[config.mk]
export PLATFORM = asap7
export DESIGN_NAME = nxxxx_expander
export DESIGN_NICKNAME = d
export VERILOG_FILES = /design/src/rtl/gene_codec_pkg.sv /design/src/rtl/nxxxx_packer.sv /design/src/rtl/nxxxx_expander.sv
export SDC_FILE = /design/constraint.sdc
export NUM_CORES = 1
export LEC_CHECK = 0
export ABC_AREA = 1
export BUFFER_PORTS_ARGS = -buffer_cell BUFx4_ASAP7_75t_R
export CORE_MARGIN = 0.75
export CORE_UTILIZATION = 40
export CORNER = TC
export CTS_CLUSTER_SIZE = 10
export DETAILED_ROUTE_END_ITERATION = 12
export PLACE_DENSITY = 0.64
export SKIP_CTS_REPAIR_TIMING = 1
export SYNTH_ARGS = -nofsm -noshare
export SYNTH_HDL_FRONTEND = slang
export SYNTH_HIERARCHICAL = 1
export SYNTH_MINIMUM_KEEP_SIZE = 0
export SYNTH_SLANG_ARGS = --single-unit
[constraint.sdc]
# times in ps, capacitances in fF
create_clock -name clk -period 1394 [get_ports clk]
set_clock_uncertainty 10 [all_clocks]
set_input_delay 139.4 -clock clk [delete_from_list [all_inputs] [get_ports clk]]
set_output_delay 139.4 -clock clk [all_outputs]
set_load 2 [all_outputs]
[src/rtl/gene_codec_pkg.sv]
// Shared definitions for the NXXXX gene codec: token layout, ASCII codes,
// output word geometry and the expander FSM state encoding.
package gene_codec_pkg;

  // Output word geometry
  localparam int unsigned CHARS_PER_WORD = 20;
  localparam int unsigned WORD_W         = 8 * CHARS_PER_WORD;
  localparam int unsigned IDX_W          = 5;
  localparam logic [IDX_W-1:0] IDX_LAST  = IDX_W'(CHARS_PER_WORD - 1);
  localparam logic [7:0] PAD_CHAR        = 8'h00;

  // Token layout
  localparam int unsigned TOK_W       = 128;
  localparam int unsigned MAX_LIT     = 32;
  localparam int unsigned TAG_MSB     = 127;
  localparam int unsigned TAG_LSB     = 126;
  localparam int unsigned LIT_CNT_MSB = 69;
  localparam int unsigned LIT_CNT_LSB = 64;
  localparam int unsigned LIT_CNT_W   = LIT_CNT_MSB - LIT_CNT_LSB + 1;
  localparam int unsigned LIT_BITS_W  = 2 * MAX_LIT;
  localparam int unsigned NRUN_LEN_W  = 32;

  localparam logic [1:0] TAG_LIT  = 2'b00;
  localparam logic [1:0] TAG_NRUN = 2'b01;
  localparam logic [1:0] TAG_END  = 2'b10;
  localparam logic [1:0] TAG_RSV  = 2'b11;

  // ASCII nucleotide codes
  localparam logic [7:0] ASCII_A = 8'h41;
  localparam logic [7:0] ASCII_C = 8'h43;
  localparam logic [7:0] ASCII_G = 8'h47;
  localparam logic [7:0] ASCII_T = 8'h54;
  localparam logic [7:0] ASCII_N = 8'h4E;

  typedef enum logic [1:0] {
    ST_IDLE,
    ST_EMIT_LIT,
    ST_EMIT_N,
    ST_FLUSH
  } state_e;

  // 2-bit base code to ASCII
  function automatic logic [7:0] base_ascii(input logic [1:0] code);
    logic [7:0] r;
    r = ASCII_A;
    case (code)
      2'b00:   r = ASCII_A;
      2'b01:   r = ASCII_C;
      2'b10:   r = ASCII_G;
      default: r = ASCII_T;
    endcase
    return r;
  endfunction

endpackage

[src/rtl/nxxxx_packer.sv]
// Packs one character per write into a 20-slot register and hands full words
// to a single-entry output register, stalling when that register is occupied.
// Ports: wr/ch = character write, flush = pad and close the stream,
// stall_c/flush_done_c = combinational handshake back to the FSM,
// out_word/out_vld/out_last/out_rdy = registered output handshake.
module nxxxx_packer
  import gene_codec_pkg::*;
(
  input  logic              clk,
  input  logic              rst_n,
  input  logic              wr,
  input  logic [7:0]        ch,
  input  logic              flush,
  input  logic              out_rdy,
  output logic              stall_c,
  output logic              flush_done_c,
  output logic [WORD_W-1:0] out_word,
  output logic              out_vld,
  output logic              out_last
);

  logic [CHARS_PER_WORD-1:0][7:0] pack;
  logic [CHARS_PER_WORD-1:0][7:0] pack_wr_c;
  logic [CHARS_PER_WORD-1:0][7:0] pack_pad_c;
  logic [IDX_W-1:0]               idx;
  logic allow_c, take_c, at_end_c, wr_ok_c, fl_xfer_c, fl_mark_c;

  // Transfer permission, stall and next-pack views
  always_comb begin
    allow_c      = !out_vld || out_rdy;
    take_c       = out_vld && out_rdy;
    at_end_c     = (idx == IDX_LAST);
    stall_c      = wr && at_end_c && !allow_c;
    wr_ok_c      = wr && !stall_c;
    // With idx==0 a held word only needs its last flag, so flush never waits.
    flush_done_c = (idx == '0) || allow_c;
    fl_xfer_c    = flush && allow_c;
    fl_mark_c    = flush && (idx == '0) && out_vld && !out_rdy;
    for (int unsigned k = 0; k < CHARS_PER_WORD; k++) begin
      pack_wr_c[k]  = (idx == IDX_W'(k)) ? ch : pack[k];
      pack_pad_c[k] = (IDX_W'(k) < idx) ? pack[k] : PAD_CHAR;
    end
  end

  // Pack register, slot index and output register
  always_ff @(posedge clk or negedge rst_n) begin
    if (!rst_n) begin
      pack     <= '0;
      idx      <= '0;
      out_word <= '0;
      out_vld  <= 1'b0;
      out_last <= 1'b0;
    end else begin
      if (take_c) begin
        out_vld  <= 1'b0;
        out_last <= 1'b0;
      end
      if (wr_ok_c) begin
        pack <= pack_wr_c;
        if (at_end_c) begin
          idx      <= '0;
          out_word <= pack_wr_c;
          out_vld  <= 1'b1;
          out_last <= 1'b0;
        end else begin
          idx <= idx + IDX_W'(1);
        end
      end else if (fl_xfer_c) begin
        idx      <= '0;
        out_word <= pack_pad_c;
        out_vld  <= 1'b1;
        out_last <= 1'b1;
      end else if (fl_mark_c) begin
        out_last <= 1'b1;
      end
    end
  end

endmodule

[src/rtl/nxxxx_expander.sv]
// NXXXX gene-stream decompressor: decodes 128-bit LITERAL / NRUN / END tokens
// into ASCII A/C/G/T/N and emits 160-bit words of 20 characters.
// Ports: in_tok/in_vld/in_rd = token input handshake,
// out_word/out_vld/out_rdy/out_last = word output handshake, err = sticky
// protocol error. Build macro NXXXX_EXP_STATS_EN adds stat_bases/stat_n.
module nxxxx_expander
  import gene_codec_pkg::*;
(
  input  logic              clk,
  input  logic              rst_n,
  input  logic [TOK_W-1:0]  in_tok,
  input  logic              in_vld,
  output logic              in_rd,
  output logic [WORD_W-1:0] out_word,
  output logic              out_vld,
  input  logic              out_rdy,
  output logic              out_last,
  output logic              err
`ifdef NXXXX_EXP_STATS_EN
  ,
  output logic [31:0]       stat_bases,
  output logic [31:0]       stat_n
`endif
);

  state_e                  state;
  logic [LIT_BITS_W-1:0]   lit_bits;
  logic [LIT_CNT_W-1:0]    lit_rem;
  logic [NRUN_LEN_W-1:0]   n_rem;

  logic                    wr_c, flush_c, stall_c, flush_done_c, adv_c;
  logic [7:0]              ch_c;
  logic [1:0]              tag_c;
  logic [LIT_CNT_W-1:0]    cnt_c;
  logic [NRUN_LEN_W-1:0]   len_c;
  logic                    tok_unused_c;

  // Token field decode and character selection
  always_comb begin
    tag_c        = in_tok[TAG_MSB:TAG_LSB];
    cnt_c        = in_tok[LIT_CNT_MSB:LIT_CNT_LSB];
    len_c        = in_tok[NRUN_LEN_W-1:0];
    tok_unused_c = ^in_tok[TAG_LSB-1:LIT_CNT_MSB+1];
    wr_c         = (state == ST_EMIT_LIT) || (state == ST_EMIT_N);
    flush_c      = (state == ST_FLUSH);
    ch_c         = (state == ST_EMIT_N) ? ASCII_N : base_ascii(lit_bits[1:0]);
    adv_c        = wr_c && !stall_c;
  end

  // Token FSM; in_rd is high exactly while idle and ready to accept
  always_ff @(posedge clk or negedge rst_n) begin
    if (!rst_n) begin
      state    <= ST_IDLE;
      in_rd    <= 1'b0;
      err      <= 1'b0;
      lit_bits <= '0;
      lit_rem  <= '0;
      n_rem    <= '0;
    end else begin
      case (state)
        ST_IDLE: begin
          in_rd <= 1'b1;
          if (in_vld && in_rd) begin
            case (tag_c)
              TAG_LIT: begin
                if (cnt_c == '0) begin
                  err <= 1'b1;
                end else begin
                  if (cnt_c > LIT_CNT_W'(MAX_LIT)) err <= 1'b1;
                  lit_rem  <= (cnt_c > LIT_CNT_W'(MAX_LIT)) ? LIT_CNT_W'(MAX_LIT) : cnt_c;
                  lit_bits <= in_tok[LIT_BITS_W-1:0];
                  state    <= ST_EMIT_LIT;
                  in_rd    <= 1'b0;
                end
              end
              TAG_NRUN: begin
                if (len_c != '0) begin
                  n_rem <= len_c;
                  state <= ST_EMIT_N;
                  in_rd <= 1'b0;
                end
              end
              TAG_END: begin
                state <= ST_FLUSH;
                in_rd <= 1'b0;
              end
              default: err <= 1'b1;
            endcase
          end
        end
        ST_EMIT_LIT: begin
          if (adv_c) begin
            lit_bits <= lit_bits >> 2;
            lit_rem  <= lit_rem - LIT_CNT_W'(1);
            if (lit_rem == LIT_CNT_W'(1)) begin
              state <= ST_IDLE;
              in_rd <= 1'b1;
            end
          end
        end
        ST_EMIT_N: begin
          if (adv_c) begin
            n_rem <= n_rem - NRUN_LEN_W'(1);
            if (n_rem == NRUN_LEN_W'(1)) begin
              state <= ST_IDLE;
              in_rd <= 1'b1;
            end
          end
        end
        ST_FLUSH: begin
          if (flush_done_c) begin
            state <= ST_IDLE;
            in_rd <= 1'b1;
          end
        end
      endcase
    end
  end

  nxxxx_packer u_packer (
    .clk          (clk),
    .rst_n        (rst_n),
    .wr           (wr_c),
    .ch           (ch_c),
    .flush        (flush_c),
    .out_rdy      (out_rdy),
    .stall_c      (stall_c),
    .flush_done_c (flush_done_c),
    .out_word     (out_word),
    .out_vld      (out_vld),
    .out_last     (out_last)
  );

`ifdef NXXXX_EXP_STATS_EN
  // Emitted-character counters, bumped on each accepted character write
  always_ff @(posedge clk or negedge rst_n) begin
    if (!rst_n) begin
      stat_bases <= '0;
      stat_n     <= '0;
    end else if (adv_c) begin
      if (state == ST_EMIT_N) stat_n <= stat_n + 32'd1;
      else                    stat_bases <= stat_bases + 32'd1;
    end
  end
`endif

endmodule

==> results.py, run 1 <==
metrics = {
    "run_status": {
        "status": "finished with violations",
        "violations": "max-slew violations",
    },
    "clock_network": {
        "clk_pin_slew_ps": 12,
        "ctsRootBufferMaster": "BUFx8",
        "h-tree-depth": 2,
        "clock_latency_ps": 103,
        "cts_tree": "done",
        "cts_buffers": 49,
        "clock-sinks": 433,
        "clockBufferDepth": 3,
    },
    "grt": {
        "grt_pass1_vias": 25400,
        "grt.m4_usage": 0.0238,
        "grt_max_degree": 161,
        "grt.overflow.total": 0,
        "grt_use_m2": 0.242,
        "track_usage": 0.0975,
        "grt_pass1_wl_microns": 14000,
        "gr-max-usage-layer": "M2",
        "grtUsagem3": 0.192,
    },
    "route": {
        "antenna_violating_nets_post_route": 0,
        "wl_microns": 9190,
        "routed_via_density": 7.11,
        "m2_length_microns": 3690,
        "routed-wl-m3_microns": 4400,
        "drt_iter0_markers": 614,
        "wl_m4_microns": 863,
        "dr_total_vias": 28500,
        "drt_pre_antenna_iters": 3,
        "wl_per_cell_microns": 2.30,
        "drc": 0,
    },
    "synthesis": {
        "synth-seq-cells": 433,
        "ys_seq_area_frac": 0.398,
        "synth_area_leaders": "DFFASRHQNx1, NOR2x1, NAND2x1",
        "synth_top_cell_by_area": "DFFASRHQNx1",
        "syn_inst": 3159,
        "yosysUniqueCellTypes": 33,
        "yosys_warnings": 33,
        "syn_area_per_cell_sq_um": 0.131,
        "synth_area_sq_um": 412,
        "synth.top_cell.area_share": 0.398,
    },
    "cells_and_area": {
        "fin_util": 0.459,
        "layout.cells.non_filler": 4000,
        "finalNetCount": 3834,
        "antenna-diode-count": 0,
        "fillers": 5370,
        "final_layout_size_suffix_gt1_frac": 0.123,
        "area_growth_pct": 13.7,
    },
    "timing": {
        "maxSlewViolCount": 71,
        "fin_crit_sh": 0.684,
        "fmax_mhz": 1050,
        "setup_viol": 0,
        "rsz0062_at_grt": "false",
        "layout_setup_ws_ps": 440,
        "hold_viol_final": 0,
        "fin_setup_tns_ps": 0,
        "fin_crit_ps": 954,
        "tightestPinTransition_ps": 392,
        "relSlewSlack": -0.226,
    },
    "die": {
        "dieArea_sq_um": 1130,
        "boundaryPins": 296,
        "coreArea_sq_um": 1020,
        "fp.dieH_microns": 33.6,
        "start_util": 0.404,
        "placementRows": 118,
        "die_x_microns": 33.6,
    },
    "placement": {
        "dp_hpwl_microns": 6010,
        "portBuffers": 239,
        "routabilityCongestion": 0.547,
        "post-place-cells": 3942,
        "pre_cts_ws_ps": 453,
    },
    "worst_setup_path": {
        "crit_end": "lit_rem[4]",
        "worstReg2RegEnd": "lit_rem[4]",
        "cp-startpoint": "state[0]",
        "critPathCaptureType": "flip-flop",
        "crit_required_ps": 1459,
        "arrival_ps": 1019,
        "crit_path_start_kind": "flip-flop",
        "critical_path.reg2reg.startpoint": "state[0]",
        "critPathKind": "flip-flop to flip-flop",
        "crit_path_max_fanout": 66,
        "reg2reg_slack_ps": 440,
        "rr_worst_depth": 15,
    },
    "worst_hold_path": {
        "hp-class": "primary input to asynchronous set/reset pin",
    },
    "power_and_ir_drop": {
        "ir_drop_v": 0.00333,
        "p_per_area_nw_per_um2": 5030,
        "leakagePower_nw": 332,
    },
    "job": {
        "cap_violations": 0,
    },
}
routing by layer:
layer / share of wire / up-vias
M1: - / 10700
M2: 0.40 / 16200
M3: 0.48 / 1408
M4: 0.094 / 182
M5: 0.025 / 0
M6: 0 / 0
M7: 0 / -
how the worst min path moves through the flow:
| stage | end | slack, ps | depth (start not counted) |
|---|---|---|---|
| CTS | u_packer/out_word[120] | 37 | 1 |
| finish | u_packer/pack[37] | 34 | 1 |
| detailed placement | u_packer/pack[4] | 46 | 1 |
| floorplan | u_packer/pack[0] | 45 | 1 |
| global route | u_packer/pack[37] | 31 | 1 |
| global placement | u_packer/pack[1] | 46 | 1 |
critical path, stage by stage (launching register included):
cell         delay, ps
DFFASRHQNx1         96
NAND2x2            105
NAND2x1             19
BUFx3               81
INVx1               77
NOR3x1              29
NAND3x1             17
BUFx3               86
INVx1               56
OAI22x1             27
AND2x2              25
AND2x2              54
BUFx3               93
INVx1               60
AND2x2              39
AOI21x1             12
report_power, final:
| group | internal (W) | switching, W |
|---|---|---|
| clock network | 0.000229 | 0.000152 |
| logic | 0.000471 | 0.000862 |
| registers | 0.000538 | 0.000107 |
| total | 0.00124 | 0.00112 |
layout by cell type, fill, tap and decap left out, types with 2 or more instances in the layout:
| cell | count |
|---|---|
| NOR2x1 | 518 |
| TIEHIx1 | 434 |
| DFFASRHQNx1 | 433 |
| NAND2x1 | 418 |
| INVx1 | 359 |
| AO21x1 | 353 |
| OAI21x1 | 288 |
| BUFx4 | 238 |
| AOI21x1 | 236 |
| NOR3x1 | 85 |
| NAND3x1 | 48 |
| BUFx16f | 44 |
| AND2x2 | 42 |
| OA21x2 | 41 |
| OR3x1 | 31 |
| AND3x1 | 22 |
| BUFx3 | 21 |
| XOR2x2 | 13 |
| OR2x2 | 11 |
| INVx2 | 8 |
| OR4x1 | 8 |
| BUFx6f | 6 |
| OAI22x1 | 5 |
| AO32x1 | 5 |
| BUFx8 | 5 |
| BUFx24 | 5 |
| NAND2x2 | 4 |
| BUFx10 | 4 |
| AO22x1 | 3 |
| NOR2x2 | 3 |
| INVx8 | 2 |
| TIELOx1 | 2 |
stage by stage:
step | total power (W) | hold WS, ps | instance area, sq um
2_1_floorplan | 0.00177 | 44.7 | 431
6_report | 0.00236 | 34.3 | 469
4_1_cts | 0.00235 | 37.3 | 467
3_5_place_dp | 0.00196 | 46.5 | 451
5_1_grt | 0.00245 | 30.5 | 469
3_3_place_gp | 0.00195 | 45.8 | 451
flip-flops by register name (all words and copies together), names as in the netlist, 2 cells and up:
signal,count
lit_rem,6
lit_bits,64
u_packer/pack,160
state,2
u_packer/out_word,160
u_packer/idx,5
n_rem,32
Yosys cell counts:
cell type / instances
NOR2x1: 518
DFFASRHQNx1: 433
NAND2x1: 418
INVx1: 359
AO21x1: 353
OAI21x1: 288
AOI21x1: 236
BUFx2: 166
NOR3x1: 85
NAND3x1: 48
BUFx3: 44
AND2x2: 42
OA21x2: 41
OR3x1: 31
AND3x1: 22
XOR2x2: 13
OR2x2: 11
INVx2: 8
OR4x1: 8
BUFx6f: 6
AO32x1: 5
OAI22x1: 5
NAND2x2: 4
AO22x1: 3
NOR2x2: 3
TIEHIx1: 2
AND4x1: 1
AOI22x1: 1
INVx3: 1
INVx4: 1
NAND3x2: 1
TIELOx1: 1
XNOR2x2: 1
cells by family (layout without fill, tap and decap cells):
kind of cell,Yosys count,after routing,synth area share
flops,433,433,0.398
xor+xnor,14,14,0.00544
compound gates,932,932,0.238
buf+inv,585,697,0.0804
simple gates,1192,1192,0.278
other cells,3,436,0.000318
layout make-up:
type                    instances  area (sq um)  share of cell area
clock inverters                 3         0.394            0.000840
inverters                     369          16.3              0.0348
multi-input cells            2138           215               0.459
flip-flops and latches        433           164               0.350
clock buffers                  50          15.1              0.0321
repair buffers                275          30.2              0.0645
well taps                     296          8.63              0.0184
tie cells                     436          19.1              0.0407
Note: power is estimated with default switching activity, not from simulation.
==> inputs of run 2 (changes only) <==
- PLACE_DENSITY: 0.64 -> 0.67
- clock period: 1394 -> 770 ps (I/O delays scaled with it)
==> run 2 against run 1 <==
Against the previous run:
- the flow still finishes with violations (max-slew violations)
- sequential share of layout area decreased by 0.15 points
- combinational power is 80% higher
- register-to-register slack got worse by 350 ps
- core utilization up 0.20 points
- sequential power up 80%
- die area unchanged
- via count increased by 0.69%
- fmax increased by 40%
- clock-buffer cell count did not move
- clock power is 87% higher
- non-clock buffer count rose by 31
- critical endpoint is now u_packer/out_word[101]
==> results.py, run 2 (same netlist as run 1, synthesis figures left out) <==
metrics = {
    "die": {
        "placementRows": 118,
        "fp.dieH_microns": 33.6,
        "dieArea_sq_um": 1130,
        "die_x_microns": 33.6,
        "coreArea_sq_um": 1020,
        "start_util": 0.404,
        "boundaryPins": 296,
    },
    "timing": {
        "tightestPinTransition_ps": 333,
        "fin_crit_ps": 679,
        "layout_setup_ws_ps": 90.8,
        "hold_viol_final": 0,
        "fin_crit_sh": 0.882,
        "fin_setup_tns_ps": 0,
        "rsz0062_at_grt": "false",
        "relSlewSlack": -0.0409,
        "maxSlewViolCount": 37,
        "fmax_mhz": 1470,
        "setup_viol": 0,
    },
    "route": {
        "dr_total_vias": 28700,
        "wl_microns": 9180,
        "wl_per_cell_microns": 2.28,
        "drt_iter0_markers": 653,
        "routed_via_density": 7.11,
        "antenna_violating_nets_post_route": 0,
        "drc": 0,
        "drt_pre_antenna_iters": 4,
    },
    "power_and_ir_drop": {
        "p_int_w": 0.00223,
        "ir_drop_v": 0.00456,
        "leakagePower_nw": 334,
        "switching_power_w": 0.00204,
        "p_per_area_nw_per_um2": 9080,
        "pwr-share-comb": 0.561,
        "p_seq_frac": 0.272,
        "p_clk_frac": 0.166,
        "power_switching_share": 0.478,
    },
    "worst_setup_path": {
        "arrival_ps": 749,
        "worstReg2RegEnd": "u_packer/out_word[101]",
        "rr_worst_depth": 9,
        "critical_path.reg2reg.startpoint": "u_packer/idx[1]",
        "crit_path_max_fanout": 125,
        "reg2reg_slack_ps": 91,
        "critPathCaptureType": "flip-flop",
        "crit_path_start_kind": "flip-flop",
        "crit_required_ps": 840,
        "critPathKind": "flip-flop to flip-flop",
    },
    "cells_and_area": {
        "finalNetCount": 3865,
        "final_cell_mix": "NOR2x1, TIEHIx1, DFFASRHQNx1",
        "final_layout_size_suffix_gt1_frac": 0.130,
        "largestRegisters": "u_packer/out_word: 160 flops, u_packer/pack: 160 flops, lit_bits: 64 flops",
        "area_growth_pct": 14.2,
        "final_common_cell": "NOR2x1",
        "antenna-diode-count": 0,
    },
    "placement": {
        "portBuffers": 239,
        "dp_hpwl_microns": 6140,
        "pre_cts_ws_ps": 101,
        "routabilityCongestion": 0.556,
    },
    "clock_network": {
        "ctsRootBufferMaster": "BUFx8",
        "clock-sinks": 433,
        "cts_buffers": 49,
        "clock_latency_ps": 106,
        "clockBufferDepth": 3,
        "clk_pin_slew_ps": 12,
        "h-tree-depth": 2,
        "cts_tree": "done",
    },
    "grt": {
        "grtUsagem3": 0.188,
        "grt_max_degree": 126,
        "grt_pass1_wl_microns": 14000,
        "grt_use_m2": 0.243,
        "gr-max-usage-layer": "M2",
        "track_usage": 0.0971,
        "grt.m4_usage": 0.0255,
        "grt.overflow.total": 0,
        "grt_pass1_vias": 25500,
    },
    "run_status": {
        "violations": "max-slew violations",
        "status": "finished with violations",
    },
    "job": {
        "cap_violations": 0,
    },
    "worst_hold_path": {
        "hp-class": "primary input to asynchronous set/reset pin",
    },
}
## run 2: changes by cell type in the layout (fill, tap and decap cells not counted), sizes merged
cell	change
CKINVDC	+2
BUF	+31
INV	-1
## run 2: stage by stage
stage               cell area [sq um]  hold WS, ps  total power, W   util  instances
floorplan                         431         44.7         0.00320      -       3592
global placement                  453         45.9         0.00356  0.443       3961
detailed placement                453         46.7         0.00357  0.444       3962
CTS                               470        -28.1         0.00429  0.460       4016
global route                      471         3.67         0.00445  0.461       4032
finish                            471         9.57         0.00428  0.461       4032
## run 2: how the worst max path moves through the flow
| stage | to | start | depth (start not counted) | slack (ps) |
|---|---|---|---|---|
| 2_1_floorplan | n_rem[22] | state[1] | 17 | 245 |
| 3_3_place_gp | n_rem[31] | u_packer/idx[1] | 9 | 108 |
| 3_5_place_dp | u_packer/out_word[145] | state[0] | 12 | 101 |
| 4_1_cts | u_packer/out_word[145] | state[0] | 12 | 98 |
| 5_1_grt | u_packer/out_word[145] | state[0] | 12 | 69 |
| 6_report | u_packer/out_word[101] | u_packer/idx[1] | 9 | 91 |
## run 2: metal layers
layer | wire, microns | vias to the layer above
M1 | - | 10800
M2 | 3640 | 16200
M3 | 4330 | 1484
M4 | 928 | 180
M5 | 273 | 0
M6 | 0 | 0
M7 | 0 | -
## run 2: worst max-delay path, stage by stage (launching register included)
cell	delay, ps
DFFASRHQNx1	125
NOR2x2	87
NAND2x2	31
BUFx3	46
OAI21x1	25
BUFx6f	46
BUFx6f	79
AOI21x1	40
OAI21x1	18
NAND2x1	14
## run 2: area by class of cell
class / instances / area, sq um
tie cells: 436 / 19.1
repair buffers: 306 / 31.4
well taps: 296 / 8.63
clock inverters: 4 / 1.22
multi-input cells: 2138 / 215
inverters: 369 / 16.3
flip-flops and latches: 433 / 164
clock buffers: 50 / 15.2
fillers: 5249 / 551
## run 2: power by group through the flow
stage / Clock [W] / Combinational, W / Sequential, W
2_1_floorplan: 0 / 0.00205 / 0.00114
3_3_place_gp: 0 / 0.00239 / 0.00117
3_5_place_dp: 0 / 0.00240 / 0.00117
4_1_cts: 0.000720 / 0.00241 / 0.00116
5_1_grt: 0.000746 / 0.00252 / 0.00118
6_report: 0.000712 / 0.00240 / 0.00116
==> inputs of run 3 (changes only) <==
- PLACE_DENSITY: 0.67 -> 0.64
- clock period: 770 -> 700 ps (I/O delays scaled with it)
==> run 3 against run 2 <==
Against the previous run:
- the run still ends with max-slew violations unresolved
- sequential share of layout area shrank 0.44 points
- worst setup slack worse by 26 ps
- worst hold slack worse by 2.6 ps
- non-clock buffer count is 61 higher
- core utilization increased by 0.59 points
- final area increased by 1.3%
- critical path depth unchanged
- fmax up 6.9%
- critical endpoint is now u_packer/out_word[86]
==> results.py, run 3 (same netlist as run 1, synthesis figures left out) <==
metrics = {
    "route": {
        "dr_total_vias": 28700,
        "drc": 0,
        "wl_per_cell_microns": 2.26,
        "drt_pre_antenna_iters": 4,
        "wl_microns": 9250,
        "routed_via_density": 7.02,
        "drt_iter0_markers": 610,
        "antenna_violating_nets_post_route": 0,
    },
    "worst_hold_path": {
        "min_path_cells": 4,
        "hp-class": "primary input to flip-flop",
        "whs_endpoint": "n_rem[11]",
        "worstHoldStart": "in_tok[11]",
    },
    "cells_and_area": {
        "final_layout_size_suffix_gt1_frac": 0.144,
        "final_cell_mix": "NOR2x1, TIEHIx1, DFFASRHQNx1",
        "fillers": 5270,
        "area_growth_pct": 15.6,
        "largestRegisters": "u_packer/out_word: 160 flops, u_packer/pack: 160 flops, lit_bits: 64 flops",
        "antenna-diode-count": 0,
        "final_common_cell": "NOR2x1",
        "fin_util": 0.467,
        "layout.cells.non_filler": 4093,
        "finalNetCount": 3926,
    },
    "die": {
        "coreArea_sq_um": 1020,
        "boundaryPins": 296,
        "start_util": 0.404,
        "placementRows": 118,
        "fp.dieH_microns": 33.6,
        "dieArea_sq_um": 1130,
        "die_x_microns": 33.6,
    },
    "grt": {
        "grt_max_degree": 138,
        "track_usage": 0.0974,
        "grt.overflow.total": 0,
        "grt_pass1_vias": 25100,
        "grt_pass1_wl_microns": 14000,
    },
    "worst_setup_path": {
        "path_cells": "BUFx3 > INVx2 > NAND3x2 > NOR2x1 > AOI21x1 > BUFx10 > NOR2x1 > NAND2x1 > AOI21x1",
        "cp_top_family": "simple AND/OR/NAND/NOR gates",
        "crit_path_max_fanout": 111,
        "slowest_delay_ps": 98,
        "crit_path_start_kind": "flip-flop",
        "critPathCaptureType": "flip-flop",
        "arrival_ps": 718,
        "critical_path_buf_inv_count": 3,
        "worstReg2RegEnd": "u_packer/out_word[86]",
        "rr_worst_depth": 9,
        "critical_path.reg2reg.startpoint": "u_packer/idx[4]",
        "crit_required_ps": 782,
        "critPathKind": "flip-flop to flip-flop",
        "slowest_stage": "DFFASRHQNx1",
        "reg2reg_slack_ps": 64,
    },
    "clock_network": {
        "cts_buffers": 49,
        "clock-sinks": 433,
        "ctsRootBufferMaster": "BUFx8",
        "cts_tree": "done",
        "clock_latency_ps": 106,
        "clockBufferDepth": 3,
        "h-tree-depth": 2,
        "clk_pin_slew_ps": 12,
    },
    "timing": {
        "rsz0062_at_grt": "false",
        "maxSlewViolCount": 48,
        "fin_crit_ps": 636,
        "setup_viol": 0,
        "fmax_mhz": 1570,
        "hold_viol_final": 0,
        "fin_setup_tns_ps": 0,
        "relSlewSlack": -0.0961,
        "fin_crit_sh": 0.908,
        "tightestPinTransition_ps": 351,
        "whs_ps": 6.93,
    },
    "placement": {
        "portBuffers": 239,
        "post-place-cells": 3963,
        "dp_hpwl_microns": 6190,
        "routabilityCongestion": 0.552,
    },
    "power_and_ir_drop": {
        "p_per_area_nw_per_um2": 9940,
        "power_w": 0.00474,
        "ir_drop_v": 0.00820,
        "leakagePower_nw": 341,
    },
    "run_status": {
        "status": "finished with violations",
        "violations": "max-slew violations",
    },
    "job": {
        "cap_violations": 0,
    },
}
-- run 3: cell count changes in the layout (fill, tap and decap cells not counted), moves of 3 or more --
cell    change
BUFx2      +58
BUFx24      +3
BUFx3       -5
BUFx6f      +4
-- run 3: per-stage QoR --
stage	area [sq um]	worst slack [ps]
2_1_floorplan	431	175
3_3_place_gp	454	107
3_5_place_dp	454	103
4_1_cts	471	98.8
5_1_grt	477	68.5
6_report	477	64.5
-- run 3: layer usage --
layer | track usage | routed length, microns
M2 | 0.246 | 3760
M3 | 0.190 | 4440
M4 | 0.0252 | 849
M5 | 0.0171 | 202
M6 | 0 | 0
M7 | 0 | 0
-- run 3: tightest hold or removal path, cell delays in order --
cell and delay (ps):
BUFx2 15, BUFx4 26, NOR2x1 13, OAI21x1 9
-- run 3: cell type report --
type / count / area [sq um] / share of cell area
flip-flops and latches: 433 / 164 / 0.344
well taps: 296 / 8.63 / 0.0181
clock buffers: 50 / 15.1 / 0.0316
repair buffers: 367 / 37.4 / 0.0783
multi-input cells: 2138 / 215 / 0.451
clock inverters: 4 / 1.36 / 0.00284
tie cells: 436 / 19.1 / 0.0400
inverters: 369 / 16.3 / 0.0342
-- run 3: how the worst max path moves through the flow --
stage | from | end | slack [ps] | depth (start not counted)
after floorplan | state[1] | n_rem[22] | 175 | 17
after global placement | state[1] | n_rem[31] | 107 | 12
after detailed placement | state[1] | n_rem[31] | 103 | 12
after CTS | state[1] | n_rem[31] | 99 | 12
after global routing | u_packer/idx[4] | u_packer/out_word[87] | 69 | 9
final | u_packer/idx[4] | u_packer/out_word[86] | 64 | 9
-- run 3: power breakdown --
part / internal [W] / leakage (nW) / switching (W)
registers: 0.00107 / 68.5 / 0.000204
logic: 0.000949 / 248 / 0.00173
clock network: 0.000464 / 25.1 / 0.000317
total: 0.00248 / 341 / 0.00226
